## src/rtl/split_sampler_if.sv

```systemverilog
// Port bundle for split_sampler. The sampler uses the master modport; the environment (request
// source, split checker and result sink) uses the slave modport.
interface split_sampler_if #(
  parameter int unsigned NUM_VARS = 20,
  parameter int unsigned VAR_W    = 32,
  parameter int unsigned TRY_W    = 5
);

  // Request side
  logic                      start;
  logic                      seed_load;
  logic [31:0]               seed_in;

  // Checker side
  logic [NUM_VARS*VAR_W-1:0] cand_vars;
  logic                      chk_x;

  // Result side
  logic                      out_valid;
  logic                      out_ready;
  logic [NUM_VARS*VAR_W-1:0] out_vars;
  logic                      out_fail;

  // Status
  logic                      busy;
  logic [TRY_W-1:0]          tries;

  modport master (
    input  start,
    input  seed_load,
    input  seed_in,
    input  chk_x,
    input  out_ready,
    output cand_vars,
    output out_valid,
    output out_vars,
    output out_fail,
    output busy,
    output tries
  );

  modport slave (
    output start,
    output seed_load,
    output seed_in,
    output chk_x,
    output out_ready,
    input  cand_vars,
    input  out_valid,
    input  out_vars,
    input  out_fail,
    input  busy,
    input  tries
  );

endinterface

```

## src/rtl/split_sampler.sv

```systemverilog
// Rejection-sampling stimulus generator for split constraint checkers.
// Fills the candidate bus one slot per cycle from a 32-bit Galois LFSR, samples the checker's
// x output, and retries until it is satisfied or the try budget runs out. The last checked
// candidate is then held on a valid/ready output until the sink accepts it.
module split_sampler #(
  parameter int unsigned NUM_VARS  = 20,
  parameter int unsigned VAR_W     = 32,
  parameter logic [31:0] SEED      = 32'hACE12468,
  parameter int unsigned MAX_TRIES = 16,
  parameter int unsigned TRY_W     = $clog2(MAX_TRIES + 1)
) (
  input logic               clk,
  input logic               rst,
  split_sampler_if.master   bus
);

  localparam int unsigned BusW = NUM_VARS * VAR_W;
  localparam int unsigned IdxW = (NUM_VARS > 1) ? $clog2(NUM_VARS) : 1;
  // Enough LFSR copies to cover a slot; the low VAR_W bits are used.
  localparam int unsigned Reps = (VAR_W + 31) / 32;

  localparam logic [31:0]      Taps     = 32'h80200003;
  localparam logic [IdxW-1:0]  LastIdx  = IdxW'(NUM_VARS - 1);
  localparam logic [TRY_W-1:0] MaxTries = TRY_W'(MAX_TRIES);
  localparam logic [TRY_W-1:0] OneTry   = TRY_W'(1);

  typedef enum logic [1:0] {
    StIdle,
    StGen,
    StCheck,
    StHold
  } state_e;

  state_e            state_q, state_d;
  logic [31:0]       lfsr_q, lfsr_d;
  logic [31:0]       lfsr_step;
  logic [IdxW-1:0]   idx_q, idx_d;
  logic [TRY_W-1:0]  tries_q, tries_d;
  logic [TRY_W-1:0]  tries_inc;
  logic [BusW-1:0]   cand_q, cand_d;
  logic [BusW-1:0]   outv_q, outv_d;
  logic              valid_q, valid_d;
  logic              fail_q, fail_d;
  logic [Reps*32-1:0] slot_rep;
  logic [VAR_W-1:0]  slot_val;

  // One Galois step (right shift, taps applied when the bit shifted out is 1).
  always_comb begin
    lfsr_step = lfsr_q >> 1;
    if (lfsr_q[0]) begin
      lfsr_step = lfsr_step ^ Taps;
    end
  end

  // Value written into a slot: the current LFSR state replicated/truncated to the slot width.
  always_comb begin
    slot_rep = {Reps{lfsr_q}};
    slot_val = slot_rep[VAR_W-1:0];
  end

  // Saturating try counter increment.
  always_comb begin
    tries_inc = (tries_q == MaxTries) ? tries_q : tries_q + OneTry;
  end

  // Next-state and datapath updates for the sampling FSM.
  always_comb begin
    state_d = state_q;
    lfsr_d  = lfsr_q;
    idx_d   = idx_q;
    tries_d = tries_q;
    cand_d  = cand_q;
    outv_d  = outv_q;
    valid_d = valid_q;
    fail_d  = fail_q;

    unique case (state_q)
      StIdle: begin
        // A seed load wins over a simultaneous start; zero would lock up the LFSR.
        if (bus.seed_load) begin
          lfsr_d = (bus.seed_in == 32'h0) ? SEED : bus.seed_in;
        end else if (bus.start) begin
          tries_d = '0;
          idx_d   = '0;
          state_d = StGen;
        end
      end

      StGen: begin
        cand_d[int'(idx_q)*VAR_W +: VAR_W] = slot_val;
        lfsr_d = lfsr_step;
        if (idx_q == LastIdx) begin
          state_d = StCheck;
        end else begin
          idx_d = idx_q + IdxW'(1);
        end
      end

      StCheck: begin
        tries_d = tries_inc;
        outv_d  = cand_q;
        if (bus.chk_x) begin
          valid_d = 1'b1;
          fail_d  = 1'b0;
          state_d = StHold;
        end else if (tries_inc == MaxTries) begin
          valid_d = 1'b1;
          fail_d  = 1'b1;
          state_d = StHold;
        end else begin
          idx_d   = '0;
          state_d = StGen;
        end
      end

      StHold: begin
        // start is deliberately not looked at here; a new request needs a later IDLE cycle.
        if (bus.out_ready) begin
          valid_d = 1'b0;
          state_d = StIdle;
        end
      end

      default: begin
        state_d = StIdle;
      end
    endcase
  end

  // State registers with asynchronous reset back to the seeded idle state.
  always_ff @(posedge clk or posedge rst) begin
    if (rst) begin
      state_q <= StIdle;
      lfsr_q  <= SEED;
      idx_q   <= '0;
      tries_q <= '0;
      cand_q  <= '0;
      outv_q  <= '0;
      valid_q <= 1'b0;
      fail_q  <= 1'b0;
    end else begin
      state_q <= state_d;
      lfsr_q  <= lfsr_d;
      idx_q   <= idx_d;
      tries_q <= tries_d;
      cand_q  <= cand_d;
      outv_q  <= outv_d;
      valid_q <= valid_d;
      fail_q  <= fail_d;
    end
  end

  // Output drive.
  assign bus.cand_vars = cand_q;
  assign bus.out_vars  = outv_q;
  assign bus.out_valid = valid_q;
  assign bus.out_fail  = fail_q;
  assign bus.tries     = tries_q;
  assign bus.busy      = (state_q == StGen) || (state_q == StCheck);

  // Invariants: valid only while holding, held result stable under backpressure,
  // try count bounded, LFSR never stuck at zero.
  a_valid_in_hold : assert property (@(posedge clk) disable iff (rst)
    valid_q == (state_q == StHold));

  a_hold_stable : assert property (@(posedge clk) disable iff (rst)
    (valid_q && !bus.out_ready) |=> (valid_q && $stable(outv_q) && $stable(fail_q)
                                     && $stable(tries_q)));

  a_tries_bound : assert property (@(posedge clk) disable iff (rst)
    tries_q <= MaxTries);

  a_lfsr_nonzero : assert property (@(posedge clk) disable iff (rst)
    lfsr_q != 32'h0);

endmodule

```

## src/flat_wrapper.sv

```systemverilog
// flat-port wrapper written by rule: the top's interface ports become plain ports
module split_sampler_flat 
#(
  parameter int unsigned NUM_VARS  = 20,
  parameter int unsigned VAR_W     = 32,
  parameter logic [31:0] SEED      = 32'hACE12468,
  parameter int unsigned MAX_TRIES = 16,
  parameter int unsigned TRY_W     = $clog2(MAX_TRIES + 1)
)
  (clk, rst, bus_start, bus_seed_load, bus_seed_in, bus_chk_x, bus_out_ready, bus_cand_vars, bus_out_valid, bus_out_vars, bus_out_fail, bus_busy, bus_tries);
  split_sampler_if #(.NUM_VARS(NUM_VARS), .VAR_W(VAR_W), .TRY_W(TRY_W)) bus_i ();
  input logic clk;
  input logic rst;
  input wire logic [$bits(bus_i.start)-1:0] bus_start;
  input wire logic [$bits(bus_i.seed_load)-1:0] bus_seed_load;
  input wire logic [$bits(bus_i.seed_in)-1:0] bus_seed_in;
  input wire logic [$bits(bus_i.chk_x)-1:0] bus_chk_x;
  input wire logic [$bits(bus_i.out_ready)-1:0] bus_out_ready;
  output wire logic [$bits(bus_i.cand_vars)-1:0] bus_cand_vars;
  output wire logic [$bits(bus_i.out_valid)-1:0] bus_out_valid;
  output wire logic [$bits(bus_i.out_vars)-1:0] bus_out_vars;
  output wire logic [$bits(bus_i.out_fail)-1:0] bus_out_fail;
  output wire logic [$bits(bus_i.busy)-1:0] bus_busy;
  output wire logic [$bits(bus_i.tries)-1:0] bus_tries;
  assign bus_i.start = bus_start;
  assign bus_i.seed_load = bus_seed_load;
  assign bus_i.seed_in = bus_seed_in;
  assign bus_i.chk_x = bus_chk_x;
  assign bus_i.out_ready = bus_out_ready;
  assign bus_cand_vars = bus_i.cand_vars;
  assign bus_out_valid = bus_i.out_valid;
  assign bus_out_vars = bus_i.out_vars;
  assign bus_out_fail = bus_i.out_fail;
  assign bus_busy = bus_i.busy;
  assign bus_tries = bus_i.tries;
  split_sampler #(.NUM_VARS(NUM_VARS), .VAR_W(VAR_W), .SEED(SEED), .MAX_TRIES(MAX_TRIES), .TRY_W(TRY_W)) u_core (.clk(clk), .rst(rst), .bus(bus_i));
endmodule
```

## config.mk

```make
export PLATFORM = ihp-sg13g2
export DESIGN_NAME = split_sampler_flat
export DESIGN_NICKNAME = d
export VERILOG_FILES = /design/src/rtl/split_sampler_if.sv /design/src/rtl/split_sampler.sv /design/src/flat_wrapper.sv
export SDC_FILE = /design/constraint.sdc
export NUM_CORES = 2
export LEC_CHECK = 0
export BUFFER_PORTS_ARGS = -buffer_cell sg13g2_buf_2
export CAP_MARGIN = 20
export CORE_ASPECT_RATIO = 2
export CORE_MARGIN = 17
export CORE_UTILIZATION = 48
export DETAILED_ROUTE_END_ITERATION = 10
export GPL_TIMING_DRIVEN = 0
export PLACE_DENSITY = 0.77
export SKIP_CTS_REPAIR_TIMING = 1
export SLEW_MARGIN = 20
export SYNTH_ARGS = -nofsm -noshare
export SYNTH_HDL_FRONTEND = slang
export SYNTH_SLANG_ARGS = --single-unit
```

## constraint.sdc

```tcl
create_clock -name clk -period 22.9 [get_ports clk]
set_input_delay 0 -clock clk [delete_from_list [all_inputs] [get_ports clk]]
set_output_delay 0 -clock clk [all_outputs]
set_load 0.03 [all_outputs]
```

; Word level (Yosys, flattened, before mapping)
; Index checks and enable logic that the tools add are counted.
[totals]
ff_bits = 1326
latch_bits = 0
ramBits = 0
rom_bits = 0
in_bits = 38
out_inout_bits = 1288
word_cells = 68
memories = 0
[op_classes]
addsub = 3
multipliers = 0
n_div = 0
order_cmp = 0
n_eq_ne = 15
shift = 2
n_mux = 25
n_bitwise = 1
reduce_logical = 14
[ops]
columns = op, count
row1 = $bwmux 640, 1
row2 = $shift 32x34->640 const A, 1
row3 = $shiftx 32x34->640, 1
row4 = $mux 32, 3
row5 = $pmux 32 s2, 1
row6 = $neg 10->34, 1
row7 = $logic_not 32->1, 1
row8 = $mux 5, 6
row9 = $eq 5x5->1 const B, 3
row10 = $pmux 5 s3, 1
row11 = $ne 2x2->1 const B, 7
row12 = $mux 2, 6
row13 = $add 5x1->5 const B, 2
row14 = $pmux 5 s2, 1
row15 = $pmux 2 s4, 1
row16 = $reduce_bool 2->1, 4
row17 = $reduce_and 3->1, 2
row18 = $reduce_and 6->1, 1
row19 = $eq 2x2->1 const B, 2
row20 = $mux 1, 4
row21 = $not 3->4, 1
row22 = $reduce_and 2->1, 2
row23 = $reduce_and 4->1, 1
row24 = $ne 3x2->1 const B, 1
row25 = other kinds (6), 6

; Depth between registers and ports, before layout
[logic_depth]
word_depth = 6
mapped_depth = 10
ltp_nobuf = 5

; Worst setup path after synthesis
; OpenSTA, ideal clock, no wires.
[synth_timing]
path_kind = register to register
from = reg u_core.state_q[1]
to = reg u_core.cand_q[577] (netlist: u_core.bus.cand_vars[577])
setup_ns = 0.120
arrival_ns = 1.033
t_required_ns = 22.780
path_slack_ns = 21.747
path_stages_with_launch = 9
n_path_buf = 4
period_less_slack_ns = 1.153
cell_sequence = dfrbpq_1 buf_8 nand2b_2 buf_8 nor3_2 nand2_2 buf_8 buf_16 mux2_1
[synth_via]
elab_chain_cells = 1
[synth_rtl]
columns = element, line
row1 = start: declaration, split_sampler.sv:34  ; state_e state_q, state_d;
row2 = start signal: assignment, split_sampler.sv:133  ; state_q <= StIdle;
row3 = start signal: assignment, split_sampler.sv:142  ; state_q <= state_d;
row4 = $eq 2x1->1, split_sampler.sv:77  ; unique case (state_q)
row5 = end signal: assignment, split_sampler.sv:146  ; cand_q <= cand_d;
row6 = end: declaration, split_sampler.sv:40  ; logic [BusW-1:0] cand_q, cand_d;
; Every way passes these cells.
; A chain may end at the register's enable or synchronous reset.

; Final worst setup path
[layout_timing]
from = reg u_core.state_q[0]
to = out bus_busy
[layout_via]
elab_chain_cells = 2
word_cells_on_any_way = 3
cone_classes = eq/ne: 2 / reduce/logical: 1
[layout_rtl]
columns = element, line
row1 = $eq 2x1->1 / $eq 2x2->1 (equally long branches), split_sampler.sv:159  ; assign bus.busy = (state_q == StGen) || (state_q == StCheck);
row2 = $logic_or 1x1->1 *, split_sampler.sv:159
row3 = end: declaration, flat_wrapper.sv:23  ; output wire logic [$bits(bus_i.busy)-1:0] bus_busy;
; Mark *: on every way between the ends. The rest lies on a longest branch, timed or not.

==> results.py <==
metrics = {
    "clocking": {
        "cts_sinks": 1326,
        "cts_tree": "done",
        "clock_latency_ns": 0.45,
        "cts_root_buf": "buf_16",
        "clock_path_buffers": 4,
        "cts_buffers": 215,
        "clk_pin_slew_ns": 0.03,
        "htreeDepth": 5,
    },
    "floorplan": {
        "die_area_um2": 229000,
        "fp.dieW_um": 347,
        "io_pins": 1326,
        "initial_core_util_pct": 48.5,
        "taps": 0,
        "die_h_um": 660,
        "core_region_area_um2": 194000,
        "rows": 164,
    },
    "detailed_routing": {
        "ant_nets": 0,
        "drtIter0Drc": 3524,
        "drc": 0,
        "wirelength_um": 312000,
        "routed_via_density": 7.03,
        "dr.pass1.iters": 5,
        "wire_per_inst_um": 53.6,
        "vias": 41000,
    },
    "finish": {
        "nets": 5863,
        "syn2layout_area_growth_pct": 28.0,
        "n_antenna_cell": 0,
        "layout_commonest_cell": "buf_2",
        "layout_common_cells": "buf_2, dfrbpq_1, mux2_1, nand2_1, o21ai_1",
        "fin_cells": 5830,
        "drive_above_1_share_pct": 31.2,
    },
    "status": {
        "status": "finished with violations",
        "violations": "fanout limit",
    },
    "synthesis": {
        "synth.largest_area_cell": "dfrbpq_1",
        "synth_top_cell_area_share_pct": 69.2,
        "synth_nets": 3787,
        "yosys.cell_types.count": 32,
        "synth.ff_latch_count": 1326,
        "syn_avg_cell_area_um2": 25.0,
        "synthCells": 3749,
        "synth_area_leaders": "dfrbpq_1, mux2_1, o21ai_1",
        "netlist_area_um2": 93900,
        "ys_seq_area_share_pct": 69.2,
        "yosys_warnings": 1,
    },
    "global_route": {
        "grt_max_degree": 17,
        "grt.total_usage_pct": 17.0,
        "antenna_found_initial": 8,
        "grt_pass1_wl_um": 414000,
        "grt_pass1_vias": 39800,
        "overflow": 0,
    },
    "sta": {
        "fanout_violations": 1,
        "fin_worst_skew_ns": 0.0343,
        "fin_hold_ws_ns": 0.127,
        "clock.fmax_ghz": 0.307,
        "grt_setup_unrepaired": "no",
        "setup_viol": 0,
        "worst_slew_pin_slew_ns": 0.595,
        "hold_viol": 0,
        "period_share_pct": 14.2,
        "slew_viol_final": 0,
        "fin_tns_setup_ns": 0,
        "relSlewSlack_pct": 76.3,
        "fin_crit_ns": 3.26,
    },
    "critical_path": {
        "path_class": "flop to output pin",
        "cp.arrival_ns": 3.26,
        "end_kind": "output pin",
        "worstPathRequired_ns": 22.90,
        "startpoint_type": "flop",
        "crit_fanout": 8,
    },
    "placement": {
        "dp_cells": 5570,
        "hpwl_um": 257000,
        "portBuffers": 1324,
        "gp_congestion": 0.717,
    },
    "run": {
        "maxCapViolations": 0,
    },
    "power": {
        "power.leakage_nw": 5720,
        "cellPowerDensity_nw_per_um2": 77.8,
        "ir_worst_vdd_uv": 1360,
    },
    "worst_hold_path": {
        "min_path_type": "input port to flop",
    },
}
## worst max-delay path, stage by stage, from the launching register on
cell,delay (ns)
dfrbpq_1,0.19
buf_8,0.08
buf_1,0.17
nand2b_1,0.12
buf_2,0.17
buf_4,0.15
buf_1,0.32
buf_2,0.32
buf_1,0.44
buf_2,0.23
buf_1,0.36
nand2_1,0.12
buf_2,0.15
## through the flow
step	utilization, %	worst slack (ns)	total power, mW	area [um^2]
3_3_place_gp	54.7	-8.18	7.39	106000
2_1_floorplan	-	0.510	6.12	93900
5_1_grt	62.0	19.20	9.59	120000
6_report	62.0	19.64	9.35	120000
4_1_cts	61.7	19.37	9.30	120000
3_5_place_dp	56.5	19.83	7.20	110000
## layer usage
metal	track usage, %	wire length (um)
Metal3	26.2	136000
Metal5	0	375
Metal2	40.5	150000
Metal4	2.93	25800
## path summary, 6_finish.rpt
check | cells past startpoint | start | slack [ns] | endpoint
worst max-delay path | 12 | u_core.state_q[0] | 19.64 | bus_busy
min in group asynchronous | 3 | rst | 0.23 | u_core.lfsr_q[8]
worst max register to register | 11 | u_core.state_q[0] | 20.00 | u_core.bus.out_vars[34]
worst min register to register | 2 | u_core.bus.cand_vars[222] | 0.30 | u_core.bus.cand_vars[222]
worst min-delay path | 3 | bus_chk_x | 0.13 | u_core.bus.out_fail
max in group asynchronous | 8 | rst | 21.35 | u_core.bus.out_vars[147]
## final cells by class
| class | instances | area, um^2 |
|---|---|---|
| clock buffer | 221 | 10000 |
| fill | 8625 | 73500 |
| timing repair buffer | 1859 | 16200 |
| clock inverter | 1 | 7.26 |
| buffer | 313 | 4000 |
| inverter | 27 | 147 |
| multi-input combinational | 2083 | 24800 |
| sequential | 1326 | 65000 |
## state kept, by name, summed over array words and instances, names as in the netlist
register,flops
u_core.bus.out_valid,1
u_core.bus.tries,5
u_core.bus.out_vars,640
u_core.bus.cand_vars,640
u_core.state_q,2
u_core.lfsr_q,32
u_core.bus.out_fail,1
u_core.idx_q,5
## cells by family after synthesis
logic type                count (synthesis)  synth area share (%)
xor gates and xnor gates                  3                0.0464
and+or+nand+nor                         691                  5.54
AOI/OAI and AO/OA                       633                  6.22
muxes                                   756                  14.6
DFF                                    1326                  69.2
buffers and inverters                   340                  4.41
## cell usage after synthesis (all sizes together)
library cell,n
o21ai,562
and3,1
nand2b,9
nand3,10
a221oi,1
nand2,592
nand4,2
or2,4
xnor2,1
nand3b,1
dfrbpq,1326
inv,27
buf,313
and2,10
mux2,756
a22oi,47
xor2,2
nor2,39
or3,1
nor2b,6
a21oi,21
nor3,8
a21o,2
nor4,8
## where the power goes
part           switching (mW)  internal, mW  total (mW)
registers               0.455          4.21        4.66
logic                    1.75         0.814        2.56
clock network           0.717          1.40        2.13
(Power assumes the default switching activity.)
